<file path="src/rtl/axil_fe_pkg.sv">
// -----------------------------------------------------------------------------
// axil_fe_pkg
// Shared types and constants for the AXI4-Lite slave front-end.
//   resp_t      : AXI response codes (OKAY / SLVERR)
//   wr_state_t  : write channel FSM states
//   rd_state_t  : read channel FSM states
// Build option: define AXIL_FE_SLVERR_EN to answer illegal register indices
// with SLVERR and suppress the register-block strobe. Without it every
// response is OKAY and the raw address is forwarded (the block aliases).
// -----------------------------------------------------------------------------
package axil_fe_pkg;

   localparam int unsigned AXIL_FE_ADDR_W   = 4;
   localparam int unsigned AXIL_FE_DATA_W   = 32;
   localparam int unsigned AXIL_FE_NUM_REGS = 4;

`ifdef AXIL_FE_SLVERR_EN
   localparam bit AXIL_FE_SLVERR = 1'b1;
`else
   localparam bit AXIL_FE_SLVERR = 1'b0;
`endif

   typedef enum logic [1:0] {
      RESP_OKAY   = 2'b00,
      RESP_SLVERR = 2'b10
   } resp_t;

   typedef enum logic [1:0] {
      W_IDLE = 2'd0,
      W_EXEC = 2'd1,
      W_RESP = 2'd2
   } wr_state_t;

   typedef enum logic [1:0] {
      R_IDLE = 2'd0,
      R_EXEC = 2'd1,
      R_CAP  = 2'd2,
      R_RESP = 2'd3
   } rd_state_t;

   // A register index is implemented when it is below the register count.
   function automatic logic idx_legal(input logic [31:0] idx, input int unsigned num_regs);
      return (idx < num_regs);
   endfunction

   // Map "access may proceed" onto the AXI response code.
   function automatic resp_t resp_for(input logic ok);
      return ok ? RESP_OKAY : RESP_SLVERR;
   endfunction

endpackage

</file>
<file path="src/rtl/axil_fe_rd_ch.sv">
// -----------------------------------------------------------------------------
// axil_fe_rd_ch
// Read channel of the AXI4-Lite front-end: AR capture, one-cycle rd_en strobe,
// rd_data capture one cycle later, RVALID held until RREADY.
// Ports: clk/rst (sync, active-high); AR channel (ARVALID/ARREADY/ARADDR);
//        R channel (RVALID/RREADY/RDATA/RRESP); register side (rd_en,
//        rd_addr, rd_data); stall holds R_EXEC while the write path strobes.
// Build option: AXIL_FE_SLVERR_EN (see axil_fe_pkg).
// -----------------------------------------------------------------------------
module axil_fe_rd_ch
   import axil_fe_pkg::*;
#(
   parameter int unsigned ADDR_W   = AXIL_FE_ADDR_W,
   parameter int unsigned DATA_W   = AXIL_FE_DATA_W,
   parameter int unsigned NUM_REGS = AXIL_FE_NUM_REGS
) (
   input  logic              clk,
   input  logic              rst,
   input  logic              ARVALID,
   output logic              ARREADY,
   input  logic [ADDR_W-1:0] ARADDR,
   output logic              RVALID,
   input  logic              RREADY,
   output logic [DATA_W-1:0] RDATA,
   output logic [1:0]        RRESP,
   output logic              rd_en,
   output logic [ADDR_W-1:0] rd_addr,
   input  logic [DATA_W-1:0] rd_data,
   input  logic              stall
);

   rd_state_t         r_state_q, r_state_d;
   logic [ADDR_W-1:0] araddr_q, araddr_d;
   logic [DATA_W-1:0] rdata_q, rdata_d;
   resp_t             rresp_q, rresp_d;
   logic              arready_q;
   logic              ar_fire_s;
   logic              rd_ok_s;

   assign ar_fire_s = ARVALID && arready_q;
   // Without SLVERR support every address is forwarded as-is.
   assign rd_ok_s   = !AXIL_FE_SLVERR || idx_legal(32'(araddr_q[ADDR_W-1:2]), NUM_REGS);

   // Next-state and capture logic for the read FSM.
   always_comb begin
      r_state_d = r_state_q;
      araddr_d  = araddr_q;
      rdata_d   = rdata_q;
      rresp_d   = rresp_q;
      case (r_state_q)
         R_IDLE: begin
            if (ar_fire_s) begin
               araddr_d  = ARADDR;
               r_state_d = R_EXEC;
            end else begin
               r_state_d = R_IDLE;
            end
         end
         R_EXEC: begin
            // The write strobe owns this cycle; retry the read next cycle.
            if (!stall) begin
               r_state_d = R_CAP;
            end else begin
               r_state_d = R_EXEC;
            end
         end
         R_CAP: begin
            rdata_d   = rd_ok_s ? rd_data : {DATA_W{1'b0}};
            rresp_d   = resp_for(rd_ok_s);
            r_state_d = R_RESP;
         end
         R_RESP: begin
            if (RREADY) begin
               r_state_d = R_IDLE;
            end else begin
               r_state_d = R_RESP;
            end
         end
         default: r_state_d = R_IDLE;
      endcase
   end

   // State and data registers; ARREADY is registered so it is low in reset.
   always_ff @(posedge clk) begin
      if (rst) begin
         r_state_q <= R_IDLE;
         araddr_q  <= {ADDR_W{1'b0}};
         rdata_q   <= {DATA_W{1'b0}};
         rresp_q   <= RESP_OKAY;
         arready_q <= 1'b0;
      end else begin
         r_state_q <= r_state_d;
         araddr_q  <= araddr_d;
         rdata_q   <= rdata_d;
         rresp_q   <= rresp_d;
         arready_q <= (r_state_d == R_IDLE);
      end
   end

   assign ARREADY = arready_q;
   assign RVALID  = (r_state_q == R_RESP);
   assign RDATA   = rdata_q;
   assign RRESP   = rresp_q;
   assign rd_en   = (r_state_q == R_EXEC) && !stall && rd_ok_s;
   assign rd_addr = araddr_q;

endmodule

</file>
<file path="src/rtl/axi4lite_slave_fe.sv">
// -----------------------------------------------------------------------------
// axi4lite_slave_fe
// AXI4-Lite slave front-end for the timer register block. Captures AW and W
// independently, issues a one-cycle wr_en strobe, holds BVALID until BREADY;
// the read channel lives in axil_fe_rd_ch and is stalled for one cycle when
// a write strobe would collide with the read strobe (write wins).
// Ports: clk/rst (sync, active-high); AXI4-Lite AW/W/B/AR/R channels;
//        register side wr_en/wr_addr/wr_data/wr_strb, rd_en/rd_addr/rd_data.
// Build option: AXIL_FE_SLVERR_EN (see axil_fe_pkg).
// -----------------------------------------------------------------------------
module axi4lite_slave_fe
   import axil_fe_pkg::*;
#(
   parameter int unsigned ADDR_W   = AXIL_FE_ADDR_W,
   parameter int unsigned DATA_W   = AXIL_FE_DATA_W,
   parameter int unsigned NUM_REGS = AXIL_FE_NUM_REGS
) (
   input  logic                clk,
   input  logic                rst,
   input  logic                AWVALID,
   output logic                AWREADY,
   input  logic [ADDR_W-1:0]   AWADDR,
   input  logic                WVALID,
   output logic                WREADY,
   input  logic [DATA_W-1:0]   WDATA,
   input  logic [DATA_W/8-1:0] WSTRB,
   output logic                BVALID,
   input  logic                BREADY,
   output logic [1:0]          BRESP,
   input  logic                ARVALID,
   output logic                ARREADY,
   input  logic [ADDR_W-1:0]   ARADDR,
   output logic                RVALID,
   input  logic                RREADY,
   output logic [DATA_W-1:0]   RDATA,
   output logic [1:0]          RRESP,
   output logic                wr_en,
   output logic [ADDR_W-1:0]   wr_addr,
   output logic [DATA_W-1:0]   wr_data,
   output logic [DATA_W/8-1:0] wr_strb,
   output logic                rd_en,
   output logic [ADDR_W-1:0]   rd_addr,
   input  logic [DATA_W-1:0]   rd_data
);

   wr_state_t           w_state_q, w_state_d;
   logic                aw_held_q, aw_held_d;
   logic                w_held_q, w_held_d;
   logic [ADDR_W-1:0]   awaddr_q, awaddr_d;
   logic [DATA_W-1:0]   wdata_q, wdata_d;
   logic [DATA_W/8-1:0] wstrb_q, wstrb_d;
   resp_t               bresp_q, bresp_d;
   logic                awready_q, wready_q;
   logic                aw_fire_s, w_fire_s, wr_ok_s, stall_s;

   assign aw_fire_s = AWVALID && awready_q;
   assign w_fire_s  = WVALID && wready_q;
   assign wr_ok_s   = !AXIL_FE_SLVERR || idx_legal(32'(awaddr_q[ADDR_W-1:2]), NUM_REGS);
   assign stall_s   = (w_state_q == W_EXEC);

   // Next-state and capture logic for the write FSM.
   always_comb begin
      w_state_d = w_state_q;
      aw_held_d = aw_held_q;
      w_held_d  = w_held_q;
      awaddr_d  = awaddr_q;
      wdata_d   = wdata_q;
      wstrb_d   = wstrb_q;
      bresp_d   = bresp_q;
      case (w_state_q)
         W_IDLE: begin
            if (aw_fire_s) begin
               aw_held_d = 1'b1;
               awaddr_d  = AWADDR;
            end else begin
               aw_held_d = aw_held_q;
            end
            if (w_fire_s) begin
               w_held_d = 1'b1;
               wdata_d  = WDATA;
               wstrb_d  = WSTRB;
            end else begin
               w_held_d = w_held_q;
            end
            // Either order, or both in the same cycle.
            if (aw_held_d && w_held_d) begin
               w_state_d = W_EXEC;
            end else begin
               w_state_d = W_IDLE;
            end
         end
         W_EXEC: begin
            aw_held_d = 1'b0;
            w_held_d  = 1'b0;
            bresp_d   = resp_for(wr_ok_s);
            w_state_d = W_RESP;
         end
         W_RESP: begin
            if (BREADY) begin
               w_state_d = W_IDLE;
            end else begin
               w_state_d = W_RESP;
            end
         end
         default: w_state_d = W_IDLE;
      endcase
   end

   // State and capture registers; READYs are registered so they are low in reset.
   always_ff @(posedge clk) begin
      if (rst) begin
         w_state_q <= W_IDLE;
         aw_held_q <= 1'b0;
         w_held_q  <= 1'b0;
         awaddr_q  <= {ADDR_W{1'b0}};
         wdata_q   <= {DATA_W{1'b0}};
         wstrb_q   <= {(DATA_W/8){1'b0}};
         bresp_q   <= RESP_OKAY;
         awready_q <= 1'b0;
         wready_q  <= 1'b0;
      end else begin
         w_state_q <= w_state_d;
         aw_held_q <= aw_held_d;
         w_held_q  <= w_held_d;
         awaddr_q  <= awaddr_d;
         wdata_q   <= wdata_d;
         wstrb_q   <= wstrb_d;
         bresp_q   <= bresp_d;
         awready_q <= (w_state_d == W_IDLE) && !aw_held_d;
         wready_q  <= (w_state_d == W_IDLE) && !w_held_d;
      end
   end

   assign AWREADY = awready_q;
   assign WREADY  = wready_q;
   assign BVALID  = (w_state_q == W_RESP);
   assign BRESP   = bresp_q;
   assign wr_en   = (w_state_q == W_EXEC) && wr_ok_s;
   assign wr_addr = awaddr_q;
   assign wr_data = wdata_q;
   assign wr_strb = wstrb_q;

   axil_fe_rd_ch #(
      .ADDR_W   (ADDR_W),
      .DATA_W   (DATA_W),
      .NUM_REGS (NUM_REGS)
   ) u_rd_ch (
      .clk     (clk),
      .rst     (rst),
      .ARVALID (ARVALID),
      .ARREADY (ARREADY),
      .ARADDR  (ARADDR),
      .RVALID  (RVALID),
      .RREADY  (RREADY),
      .RDATA   (RDATA),
      .RRESP   (RRESP),
      .rd_en   (rd_en),
      .rd_addr (rd_addr),
      .rd_data (rd_data),
      .stall   (stall_s)
   );

endmodule
</file>
<file path="config.mk">
export PLATFORM = ihp-sg13g2
export DESIGN_NAME = axi4lite_slave_fe
export DESIGN_NICKNAME = d
export VERILOG_FILES = /design/src/rtl/axil_fe_pkg.sv /design/src/rtl/axil_fe_rd_ch.sv /design/src/rtl/axi4lite_slave_fe.sv
export SDC_FILE = /design/constraint.sdc
export NUM_CORES = 1
export LEC_CHECK = 0
export BUFFER_PORTS_ARGS = -buffer_cell sg13g2_buf_2
export CAP_MARGIN = 15
export CORE_MARGIN = 24
export CORE_UTILIZATION = 35
export DETAILED_ROUTE_END_ITERATION = 10
export REMOVE_ABC_BUFFERS = 1
export SLEW_MARGIN = 0
export SYNTH_ARGS = -nofsm -noshare
export SYNTH_HDL_FRONTEND = slang
export SYNTH_SLANG_ARGS = --single-unit
</file>
<file path="constraint.sdc">
create_clock -name clk -period 1.4 [get_ports clk]
set_input_delay 0.42 -clock clk [delete_from_list [all_inputs] [get_ports clk]]
set_output_delay 0.42 -clock clk [all_outputs]
set_load 0.01 [all_outputs]
</file>
**Word level (Yosys, flattened, before mapping)**

Index checks and enable logic that the tools add are counted.

- Register bits: 85
- Input port bits: 83
- Output and inout bits: 87
- Word-level logic and storage cells: 47

- Mux-type cells: 13
- Equal/unequal tests: 5
- Reduce and logical (&&, ||, !) cells: 17

Operators by type and width:

| kind | count |
|---|---|
| zero test 2 bit | 4 |
| case mux 2 bit (4 select lines) | 1 |
| logical AND 1 bit | 7 |
| == test 2 bit (second input constant) | 3 |
| 2-to-1 mux 1 bit | 6 |
| 2-to-1 mux 2 bit | 3 |
| case mux 2 bit (3 select lines) | 1 |
| AND reduction 2 bit | 3 |
| == test 2 x 1 -> 1 bit (second input constant) | 2 |
| case mux 1 bit (2 select lines) | 2 |
| zero test 1 bit | 3 |

**Depth between registers and ports, before layout**

Gate-level depths: netlist of the first run.

- Depth in word-level cells: 8
- Mapped depth: 6
- Mapped depth without buffers: 4

**By module**

Synthesis of the first run repeated with hierarchy kept, for this count alone.

- Cells, all modules: 390
- Area total of the unflattened synthesis: 7,446.2 um^2

By module, submodules not included:

| module | instances | area each (um^2) | cells an instance | sequential area each (um^2) |
|---|---|---|---|---|
| axi4lite_slave_fe | 1 | 4,213.0 | 209 | 2,253.5 |
| axil_fe_rd_ch | 1 | 3,233.2 | 181 | 1,910.6 |

**Worst setup path before layout of the first run**

Ideal clock, no wire load.

- Path kind: input-to-reg
- From: in rst
- To: reg wdata_q[21] (netlist: wr_data[21])
- Data required time: 1.278 ns
- Setup time: 0.122 ns
- Path slack: 0.361 ns
- Path buffers: 3
- Stages: 5
- Arrival time: 0.917 ns
- Cells stage by stage: buf_2 buf_2 buf_1 nor2b_1 mux2_1

RTL lines:

| what | RTL line | source |
|---|---|---|
| from (decl) | axi4lite_slave_fe.sv:19 | `input logic rst,` |
| to (signal assigned) | axi4lite_slave_fe.sv:116 | `wdata_q <= {DATA_W{1'b0}};` |
| to (signal assigned) | axi4lite_slave_fe.sv:126 | `wdata_q <= wdata_d;` |
| to (decl) | axi4lite_slave_fe.sv:50 | `logic [DATA_W-1:0] wdata_q, wdata_d;` |

**Worst setup path in the final report of the first run**

- From: reg w_state_q[0]
- To: out rd_en

- Cells in the longest elaborated chain, start to end: 3

Ends and longest elaborated chain:

| what | RTL line | source |
|---|---|---|
| from (decl) | axi4lite_slave_fe.sv:46 | `wr_state_t w_state_q, w_state_d;` |
| from (signal assigned) | axi4lite_slave_fe.sv:122 | `w_state_q <= w_state_d;` |
| == test 2 x 1 -> 1 bit | axi4lite_slave_fe.sv:59 | `assign stall_s = (w_state_q == W_EXEC);` |
| zero test 1 bit | n/a |  |
| logical AND 1 bit | axil_fe_rd_ch.sv:104 | `assign rd_en = (r_state_q == R_EXEC) && !stall && rd_ok_s;` |
| to (decl) | axi4lite_slave_fe.sv:41 | `output logic rd_en,` |

Every way passes these cells.

==> results.txt, run 1 <==
Run status - finished with violations
Failing checks - fanout limit
GPL Wtd Cong - 0.590
Initial DRC Count - 101
Maximum achievable frequency - 780 MHz
Clock Latency Late Sink - 0.30 ns
Initial antenna violation count - 0
Largest net degree at the start of global routing - 17
DP Worst Slack - 0.120 ns
Number of setup buffers added after CTS - 0
Final cell count without fillers - 678
Relative slew slack - 86.0%
GRT Overall Usage - 6.09%
Top_reg_cell synth - dfrbpq_1
Multi-input logic area - 2660 µm²
Final hold violation count - 0
Register area share after synthesis - 57.6%
CP max FO - 6
Max incr delay on CP - 0.21 ns
Commonest non-fill, non-tap cell in the layout - buf_2
CP top delay family - flip-flops
Root Driver - buf_8
Min Clock Period, post-route - 1.28 ns
Worst vdd rail ir drop - 16.9 mV
Commonest non-fill, non-tap cells in the layout - buf_2 (173), dfrbpq_1 (85), tiehi (85)
Die Width - 192 µm
Die height - 192 µm
Register clock-pin slew on the reported worst setup and hold paths - 0.03 ns
Routed Antenna Nets - 0
# hold bufs at CTS - 0
Post-synthesis cell area - 7220 µm²
Vias in the first global route - 3,547
Global-route wire length before repair - 24,700 µm
Hold/Removal Path Class - reg2reg
Worst-path cell chain - nand2b_1 > inv_2 > nor3_2 > buf_2
RSZ-0062 raised after global routing - no
Via count - 3,208
# diodes - 0
Synth Area per Inst - 18.8 µm²
DP Cell Count - 650
Clock Skew - 0.00552 ns
CTS tree - built
Final number of max-transition violations - 0
Core area - 20,100 µm²
Worst-Margin Slew - 0.352 ns
Overall routed net length - 16,700 µm
Arr. time, crit path - 0.86 ns
Initial Utilization - 36.0%
Final setup viols - 0
Netlist cell types - 26
Dpl hpwl - 14,200 µm
LEAKAGE - 679 nW
Clk buf depth - 2
Gr ovfl total - 0
FF/Latch Area - 4160 µm²
Tcrit/Tclk final - 91.6%
Layout cell share with drive strength beyond 1 - 29.4%
CTS H-tree lvls - 4
Rows - 37
Routed len/inst - 24.6 µm
Instance area at placement - 9370 µm²
Port-buffer cells - 165
Num CTS Buffers - 17
Critical Path Source Type - flip-flop
Critical path required time - 0.98 ns
Maxcap violations - 0
I/O pin cnt - 170
First drt pass iteration count - 4
Seq cells post-synth - 85
Fillers - 1,177
PwrDens - 687 nW/µm²
Layout area overhead - 41.0%
PnR worst setup slack - 0.117 ns
Worst Path Buf+Inv - 2
Synth Warn # - 1
Via/cell ratio - 4.73
Clk sink count - 85
Slowest CP cell - dfrbpq_1
Pins over their fanout limit - 1
N_taps - 0
Die footprint - 36,700 µm²
Worst Setup End Kind - output pin
Design area - 10,200 µm²
Residual DRC count - 0
Fin nets - 752
Syn Inst Count - 385
WS Path Type - reg2out
-- cell usage after synthesis, types with 2 or more instances --
| library cell | count | area [µm²] |
|---|---|---|
| dfrbpq_1 | 85 | 4160 |
| nor2b_1 | 83 | 753 |
| nand2_1 | 66 | 479 |
| mux2_1 | 40 | 726 |
| a21oi_1 | 39 | 354 |
| buf_1 | 22 | 160 |
| nor2_1 | 6 | 43.5 |
| o21ai_1 | 6 | 54.4 |
| and2_1 | 4 | 36.3 |
| inv_1 | 4 | 21.8 |
| nand4_1 | 4 | 43.5 |
| nor3_1 | 4 | 36.3 |
| buf_16 | 3 | 136 |
| buf_2 | 3 | 27.2 |
| nand2b_1 | 3 | 27.2 |
| a22oi_1 | 2 | 21.7 |
| buf_8 | 2 | 47.2 |
-- power breakdown --
group          switching [mW]  internal (mW)
Clock                   0.779           1.73
Combinational           0.405          0.414
Sequential             0.0786           3.58
Total                    1.26           5.73
-- through the flow --
step | utilization, % | hold WS [ns] | setup TNS [ns] | power, mW
finish | 50.7 | 0.261 | 0 | 6.99
global route | 50.7 | 0.249 | 0 | 7.26
CTS | 50.7 | 0.259 | 0 | 7.07
detailed placement | 46.7 | 0.257 | 0 | 4.52
global placement | 46.7 | 0.248 | 0 | 4.50
floorplan | - | 0.234 | -2.35 | 4.09
-- registers in the layout (all words and copies together), names as in the netlist, 2 cells and up --
signal             count
u_rd_ch.r_state_q      2
w_state_q              2
wr_addr                4
u_rd_ch.RDATA         32
wr_strb                4
wr_data               32
u_rd_ch.rd_addr        4
-- worst paths after layout --
kind	slack, ns	depth (start not counted)	startpoint	endpoint
min reg2reg	0.26	1	w_held_q	WREADY
min	0.26	1	w_held_q	WREADY
max reg2reg	0.30	4	w_state_q[0]	wr_strb[1]
max	0.12	4	w_state_q[0]	rd_en
-- cells by family (layout without fill, tap and decap cells) --
logic type | Yosys count | after routing | share of synthesized area [%]
and+or+nand+nor | 176 | 176 | 20.5
DFF | 85 | 85 | 57.6
AOI/OAI and AO/OA | 48 | 48 | 6.15
muxes | 40 | 40 | 10.0
buffers and inverters | 34 | 240 | 5.42
other | 2 | 89 | 0.201
-- repair_timing --
action                                  in CTS  in global routing
gates cloned                                 0                  0
resized for setup                            1                  1
endpoints found under the setup margin       1                  1
-- layer usage --
layer / vias up / track usage, % / wire [µm]
Metal4: 0 / 0 / 82
Metal2: 1367 / 13.6 / 8030
Metal5: - / 0 / 0
Metal3: 28 / 11.0 / 8580
Metal1: 1813 / - / -
-- final cells by class --
| type | count | area share, % |
|---|---|---|
| sequential | 85 | 40.9 |
| multi-input combinational | 264 | 26.1 |
| timing repair buffer | 208 | 18.5 |
| clock buffer | 17 | 7.36 |
| tie | 89 | 6.34 |
| clock inverter | 11 | 0.588 |
| inverter | 4 | 0.232 |
No activity file was read; power rests on OpenSTA's default activity.
==> run 2, diff against run 1 <==
- CORE_MARGIN: 24 -> 25
- CORE_UTILIZATION: 35 -> 54
- PLACE_DENSITY: not set -> 0.88
==> results.txt, run 2 (synthesis results as in run 1) <==
Worst vdd rail ir drop - 4.14 mV (-75%)
Final cell count without fillers - 678 (unchanged)
GPL Wtd Cong - 0.588 (-0.41%)
Port-buffer cells - 165 (unchanged)
Maximum achievable frequency - 770 MHz (-1.2%)
Min Clock Period, post-route - 1.30 ns (+0.0158 ns)
Routed len/inst - 24.6 µm (about the same)
Metal2 wire length - 8840 µm (+10%)
Combinational share of power - 13.9% (+2.2 points)
Layout cell share with drive strength beyond 1 - 29.5% (+0.15 points)
First drt pass iteration count - 4 (unchanged)
Die height - 166 µm (-14%)
Critical Path Source Type - flip-flop
Num CTS Buffers - 17 (unchanged)
Via count - 3,276 (+2.1%)
Hold EP - u_rd_ch.RDATA[16]
Initial DRC Count - 179 (+77%)
Arr. time, crit path - 0.88 ns (+0.02 ns)
Min-delay src - rd_data[16]
# diodes - 0 (unchanged)
Core area - 13,100 µm² (-35%)
Global-route wire length before repair - 25,000 µm (+1.2%)
Tcrit/Tclk final - 92.8% (+1.1 points)
Clock Latency Late Sink - 0.33 ns (+0.03 ns)
Commonest non-fill, non-tap cell in the layout - buf_2
Fin nets - 752 (unchanged)
Routed Antenna Nets - 0 (unchanged)
# hold bufs at CTS - 0 (unchanged)
CP max FO - 7 (+1)
Root Driver - buf_4
Rows - 30 (-19%)
LEAKAGE - 264 nW (-61%)
CTS tree - built
PwrDens - 612 nW/µm² (-11%)
Overall routed net length - 16,700 µm (about the same)
Residual DRC count - 0 (unchanged)
Final number of max-transition violations - 0 (unchanged)
Hold/Removal Path Class - in2reg
Run status - finished with violations
Die footprint - 27,400 µm² (-25%)
Initial antenna violation count - 0 (unchanged)
Maxcap violations - 0 (unchanged)
Origin of the critical flop-to-flop path - u_rd_ch.r_state_q[1]
Die Width - 166 µm (-14%)
Pins over their fanout limit - 1 (unchanged)
Commonest non-fill, non-tap cells in the layout - buf_2 (175), tiehi (85), dfrbpq_1 (84)
Failing checks - fanout limit
Worst Setup End Kind - output pin
R2R depth - 4 (unchanged)
Clock Skew - 0.00288 ns (-0.00265 ns)
Dpl hpwl - 14,100 µm (-0.95%)
Routed Metal4 length - 68 µm (-17%)
Via/cell ratio - 4.83 (+2.1%)
WS Path Type - reg2out
Largest net degree at the start of global routing - 17 (unchanged)
Final setup viols - 0 (unchanged)
Worst-Margin Slew - 0.345 ns (-0.00679 ns)
DP Cell Count - 650 (unchanged)
Metal3 WL - 7770 µm (-9.4%)
Vias in the first global route - 3,465 (-2.3%)
Clock power share - 25.1% (-11 points)
RSZ-0062 raised after global routing - no
Relative slew slack - 86.2% (+0.27 points)
Sw frac - 18.7% (+0.59 points)
I/O pin cnt - 170 (unchanged)
Critical path required time - 0.98 ns (about the same)
Hold Crit Depth - 3 (+2)
CTS H-tree lvls - 4 (unchanged)
Clk buf depth - 2 (unchanged)
Seq pwr share - 61.0% (+8.6 points)
Final hold violation count - 0 (unchanged)
GRT Overall Usage - 8.16% (+2.1 points)
Gr ovfl total - 0 (unchanged)
Fin util - 75.1% (+24 points)
N_taps - 0 (unchanged)
RR Endpoint - u_rd_ch.RDATA[26]
Flop2flop setup slack - 0.30 ns (about the same)
Register clock-pin slew on the reported worst setup and hold paths - 0.03 ns (about the same)
Initial Utilization - 55.3% (+19 points)
Net switching power - 1.12 mW (-11%)
Int Pwr - 4.88 mW (-15%)
Clk sink count - 85 (unchanged)
Layout area overhead - 35.8%
[run 2: cell types whose count changed in the layout (fill, tap and decap cells not counted)]
cell,change
dfrbpq_2,+1
buf_16,-16
dfrbpq_1,-1
buf_8,+14
buf_2,+2
[run 2: stage by stage]
step	worst slack, ns	total power, mW	instance area, µm²	hold slack, ns	setup TNS [ns]
2_1_floorplan	-0.0654	4.09	7490	0.234	-2.35
3_3_place_gp	0.129	4.49	9350	0.246	0
3_5_place_dp	0.103	4.52	9350	0.258	0
4_1_cts	0.0121	6.03	9800	0.247	0
5_1_grt	0.0149	6.24	9810	0.228	0
6_report	0.101	6.00	9810	0.259	0
[run 2: area by class of cell]
type,instances,area [µm²]
fillers,596,3260
tie cells,89,646
repair buffers,208,1860
multi-input cells,264,2660
flip-flops and latches,85,4170
clock buffers,17,392
inverters,4,23.6
clock inverters,11,59.9
[run 2: metal layers]
| layer | global-route usage [%] | share of wire, % | up-vias |
|---|---|---|---|
| Metal1 | - | - | 1808 |
| Metal2 | 19.9 | 53 | 1440 |
| Metal3 | 13.5 | 47 | 28 |
| Metal4 | 0 | 0.41 | 0 |
| Metal5 | 0 | 0 | - |
[run 2: power groups by stage]
stage / sequential (mW) / clock (mW) / combinational [mW]
after floorplan: 3.72 / 0 / 0.375
after global placement: 3.68 / 0 / 0.805
after detailed placement: 3.69 / 0 / 0.824
after CTS: 3.66 / 1.54 / 0.831
after global routing: 3.67 / 1.65 / 0.916
final: 3.66 / 1.51 / 0.834
[run 2: worst max path at each step]
stage / startpoint / endpoint / slack, ns / cells after the start
floorplan: WVALID / wr_data[0] / -0.07 / 3
global route: w_state_q[1] / rd_en / 0.01 / 4
detailed placement: WVALID / wr_data[15] / 0.10 / 6
finish: w_state_q[1] / BVALID / 0.10 / 3
global placement: WVALID / wr_data[8] / 0.13 / 6
CTS: w_state_q[0] / rd_en / 0.01 / 4
[run 2: repair_timing]
action,4_1_cts,5_1_grt
gates resized for setup,0,3
setup buffers,0,0
endpoints found under the setup margin,0,1
[run 2: critical path: stages (launching register included)]
cell and delay, ns:
dfrbpq_1 0.19, buf_1 0.14, nor2b_1 0.12, buf_2 0.09
==> run 3, diff against run 2 <==
- CORE_UTILIZATION: 54 -> 55
- CTS_BUF_LIST: not set -> sg13g2_buf_8
- PLACE_DENSITY: 0.88 -> 0.89
==> results.txt, run 3 (synthesis results as in run 1) <==
# diodes - 0 (unchanged)
Pins over their fanout limit - 1 (unchanged)
N_taps - 0 (unchanged)
Commonest non-fill, non-tap cells in the layout - buf_2 (169), dfrbpq_1 (85), tiehi (85)
Design area - 9810 µm² (about the same)
Clock Latency Late Sink - 0.22 ns (-0.11 ns)
Gr ovfl total - 0 (unchanged)
Total negative slack - 0 ns (unchanged)
Clk buf depth - 2 (unchanged)
Final number of max-transition violations - 0 (unchanged)
Critical Path Source Type - flip-flop
Sw frac - 18.6% (-0.031 points)
Maxcap violations - 0 (unchanged)
Final hold violation count - 0 (unchanged)
Via/cell ratio - 4.82 (-0.24%)
Die Width - 165 µm (-0.64%)
Layout area overhead - 35.8% (about the same)
Metal2 wire length - 8600 µm (-2.8%)
Die footprint - 27,100 µm² (-1.3%)
Seq pwr share - 60.9% (about the same)
PnR worst setup slack - 0.152 ns (+0.0506 ns)
Clk sink count - 85 (unchanged)
RSZ-0062 raised after global routing - no
Root Driver - buf_8
Worst-Margin Slew - 0.317 ns (-0.0277 ns)
Min Clock Period, post-route - 1.25 ns (-0.0506 ns)
Tcrit/Tclk final - 89.1% (-3.6 points)
Failing checks - fanout limit
Dpl hpwl - 14,500 µm (+3.2%)
Fin nets - 752 (unchanged)
Num CTS Buffers - 17 (unchanged)
Vias in the first global route - 3,554 (+2.6%)
Worst Setup End Kind - output pin
CP max FO - 6 (-1)
Maximum achievable frequency - 801 MHz (+4.1%)
CP top delay family - flip-flops
Via count - 3,268 (-0.24%)
Register clock-pin slew on the reported worst setup and hold paths - 0.03 ns (about the same)
Routed Antenna Nets - 0 (unchanged)
Initial antenna violation count - 0 (unchanged)
Combinational share of power - 13.6% (-0.3 points)
WS Path Type - reg2out
DP Worst Slack - 0.141 ns (+0.0377 ns)
DP Cell Count - 650 (unchanged)
CTS H-tree lvls - 4 (unchanged)
Commonest non-fill, non-tap cell in the layout - buf_2
Run status - finished with violations
Worst vdd rail ir drop - 6.80 mV (+64%)
Multi-input logic area - 2650 µm² (-0.27%)
LEAKAGE - 228 nW (-13%)
# hold bufs at CTS - 0 (unchanged)
Routed Metal4 length - 259 µm (+280%)
Max incr delay on CP - 0.22 ns (+0.03 ns)
Overall routed net length - 17,000 µm (+1.6%)
Clock power share - 25.5% (+0.4 points)
Die height - 165 µm (-0.64%)
Critical path required time - 0.98 ns (about the same)
Pwr Total - 6.02 mW (+0.28%)
FF/Latch Area - 4160 µm² (about the same)
Fillers - 544 (-8.7%)
First drt pass iteration count - 4 (unchanged)
Layout cell share with drive strength beyond 1 - 28.5% (-1.0 points)
Final setup viols - 0 (unchanged)
Int Pwr - 4.90 mW (+0.32%)
Global-route wire length before repair - 24,900 µm (-0.14%)
Instance area at placement - 9350 µm² (about the same)
Post_cts resized - 0 (unchanged)
GPL Wtd Cong - 0.610 (+3.8%)
PwrDens - 613 nW/µm² (+0.26%)
Rows - 29 (-3.3%)
Net switching power - 1.12 mW (+0.12%)
I/O pin cnt - 170 (unchanged)
Slowest CP cell - dfrbpq_1
Final cell count without fillers - 678 (unchanged)
Number of setup buffers added after CTS - 0 (unchanged)
Worst Path Buf+Inv - 2 (unchanged)
CTS tree - built
Residual DRC count - 0 (unchanged)
Core area - 12,500 µm² (-4.5%)
GRT Overall Usage - 8.46% (+0.30 points)
Initial Utilization - 57.9% (+2.6 points)
Relative slew slack - 87.3% (+1.1 points)
Clock Skew - 0.00399 ns (+0.00111 ns)
Arr. time, crit path - 0.83 ns (-0.05 ns)
Port-buffer cells - 165 (unchanged)
Routed len/inst - 25.0 µm (+1.6%)
Largest net degree at the start of global routing - 17 (unchanged)
Hold/Removal Path Class - reg2reg
Metal3 WL - 8100 µm (+4.2%)
Worst-path cell chain - nand2b_1 > inv_1 > nor3_1 > buf_2
Initial DRC Count - 182 (+1.7%)
==> run 3: layout make-up <==
| class | instances | share of cell area (%) |
|---|---|---|
| Clock buffer | 17 | 4.09 |
| Multi-Input combinational cell | 264 | 27.1 |
| Timing Repair Buffer | 208 | 19.0 |
| Tie cell | 89 | 6.58 |
| Inverter | 4 | 0.222 |
| Sequential cell | 85 | 42.4 |
| Clock inverter | 11 | 0.610 |
==> run 3: worst reg2reg max path, stage by stage, from the launching register on <==
cell      delay (ns)
dfrbpq_1        0.24
nor2b_1         0.32
buf_1           0.25
nand2_1         0.11
a21oi_1         0.07
==> run 3: layer usage <==
layer | track usage (%) | up-vias | part of all wire [%]
Metal1 | - | 1809 | -
Metal2 | 20.2 | 1421 | 51
Metal3 | 14.2 | 38 | 48
Metal4 | 0 | 0 | 1.5
Metal5 | 0 | - | 0
==> run 3: through the flow <==
step | hold slack, ns | util [%]
floorplan | 0.234 | -
global placement | 0.243 | 75.0
detailed placement | 0.261 | 75.0
CTS | 0.268 | 78.7
global route | 0.286 | 78.7
finish | 0.268 | 78.7
==> run 3: worst paths after layout <==
check             slack [ns]                end                 start  cells after the start
setup / recovery        0.15              rd_en          w_state_q[0]                      4
hold / removal          0.27            AWREADY             aw_held_q                      1
setup reg to reg        0.29  u_rd_ch.RDATA[23]  u_rd_ch.r_state_q[1]                      4
hold reg to reg         0.27            AWREADY             aw_held_q                      1
==> run 3: power groups by stage <==
stage                     sequential [mW]  clock (mW)  combinational (mW)
after CTS                            3.67        1.56               0.820
after global placement               3.68           0               0.790
after detailed placement             3.70           0               0.818
final                                3.66        1.53               0.820
after global routing                 3.68        1.65               0.905
after floorplan                      3.72           0               0.375
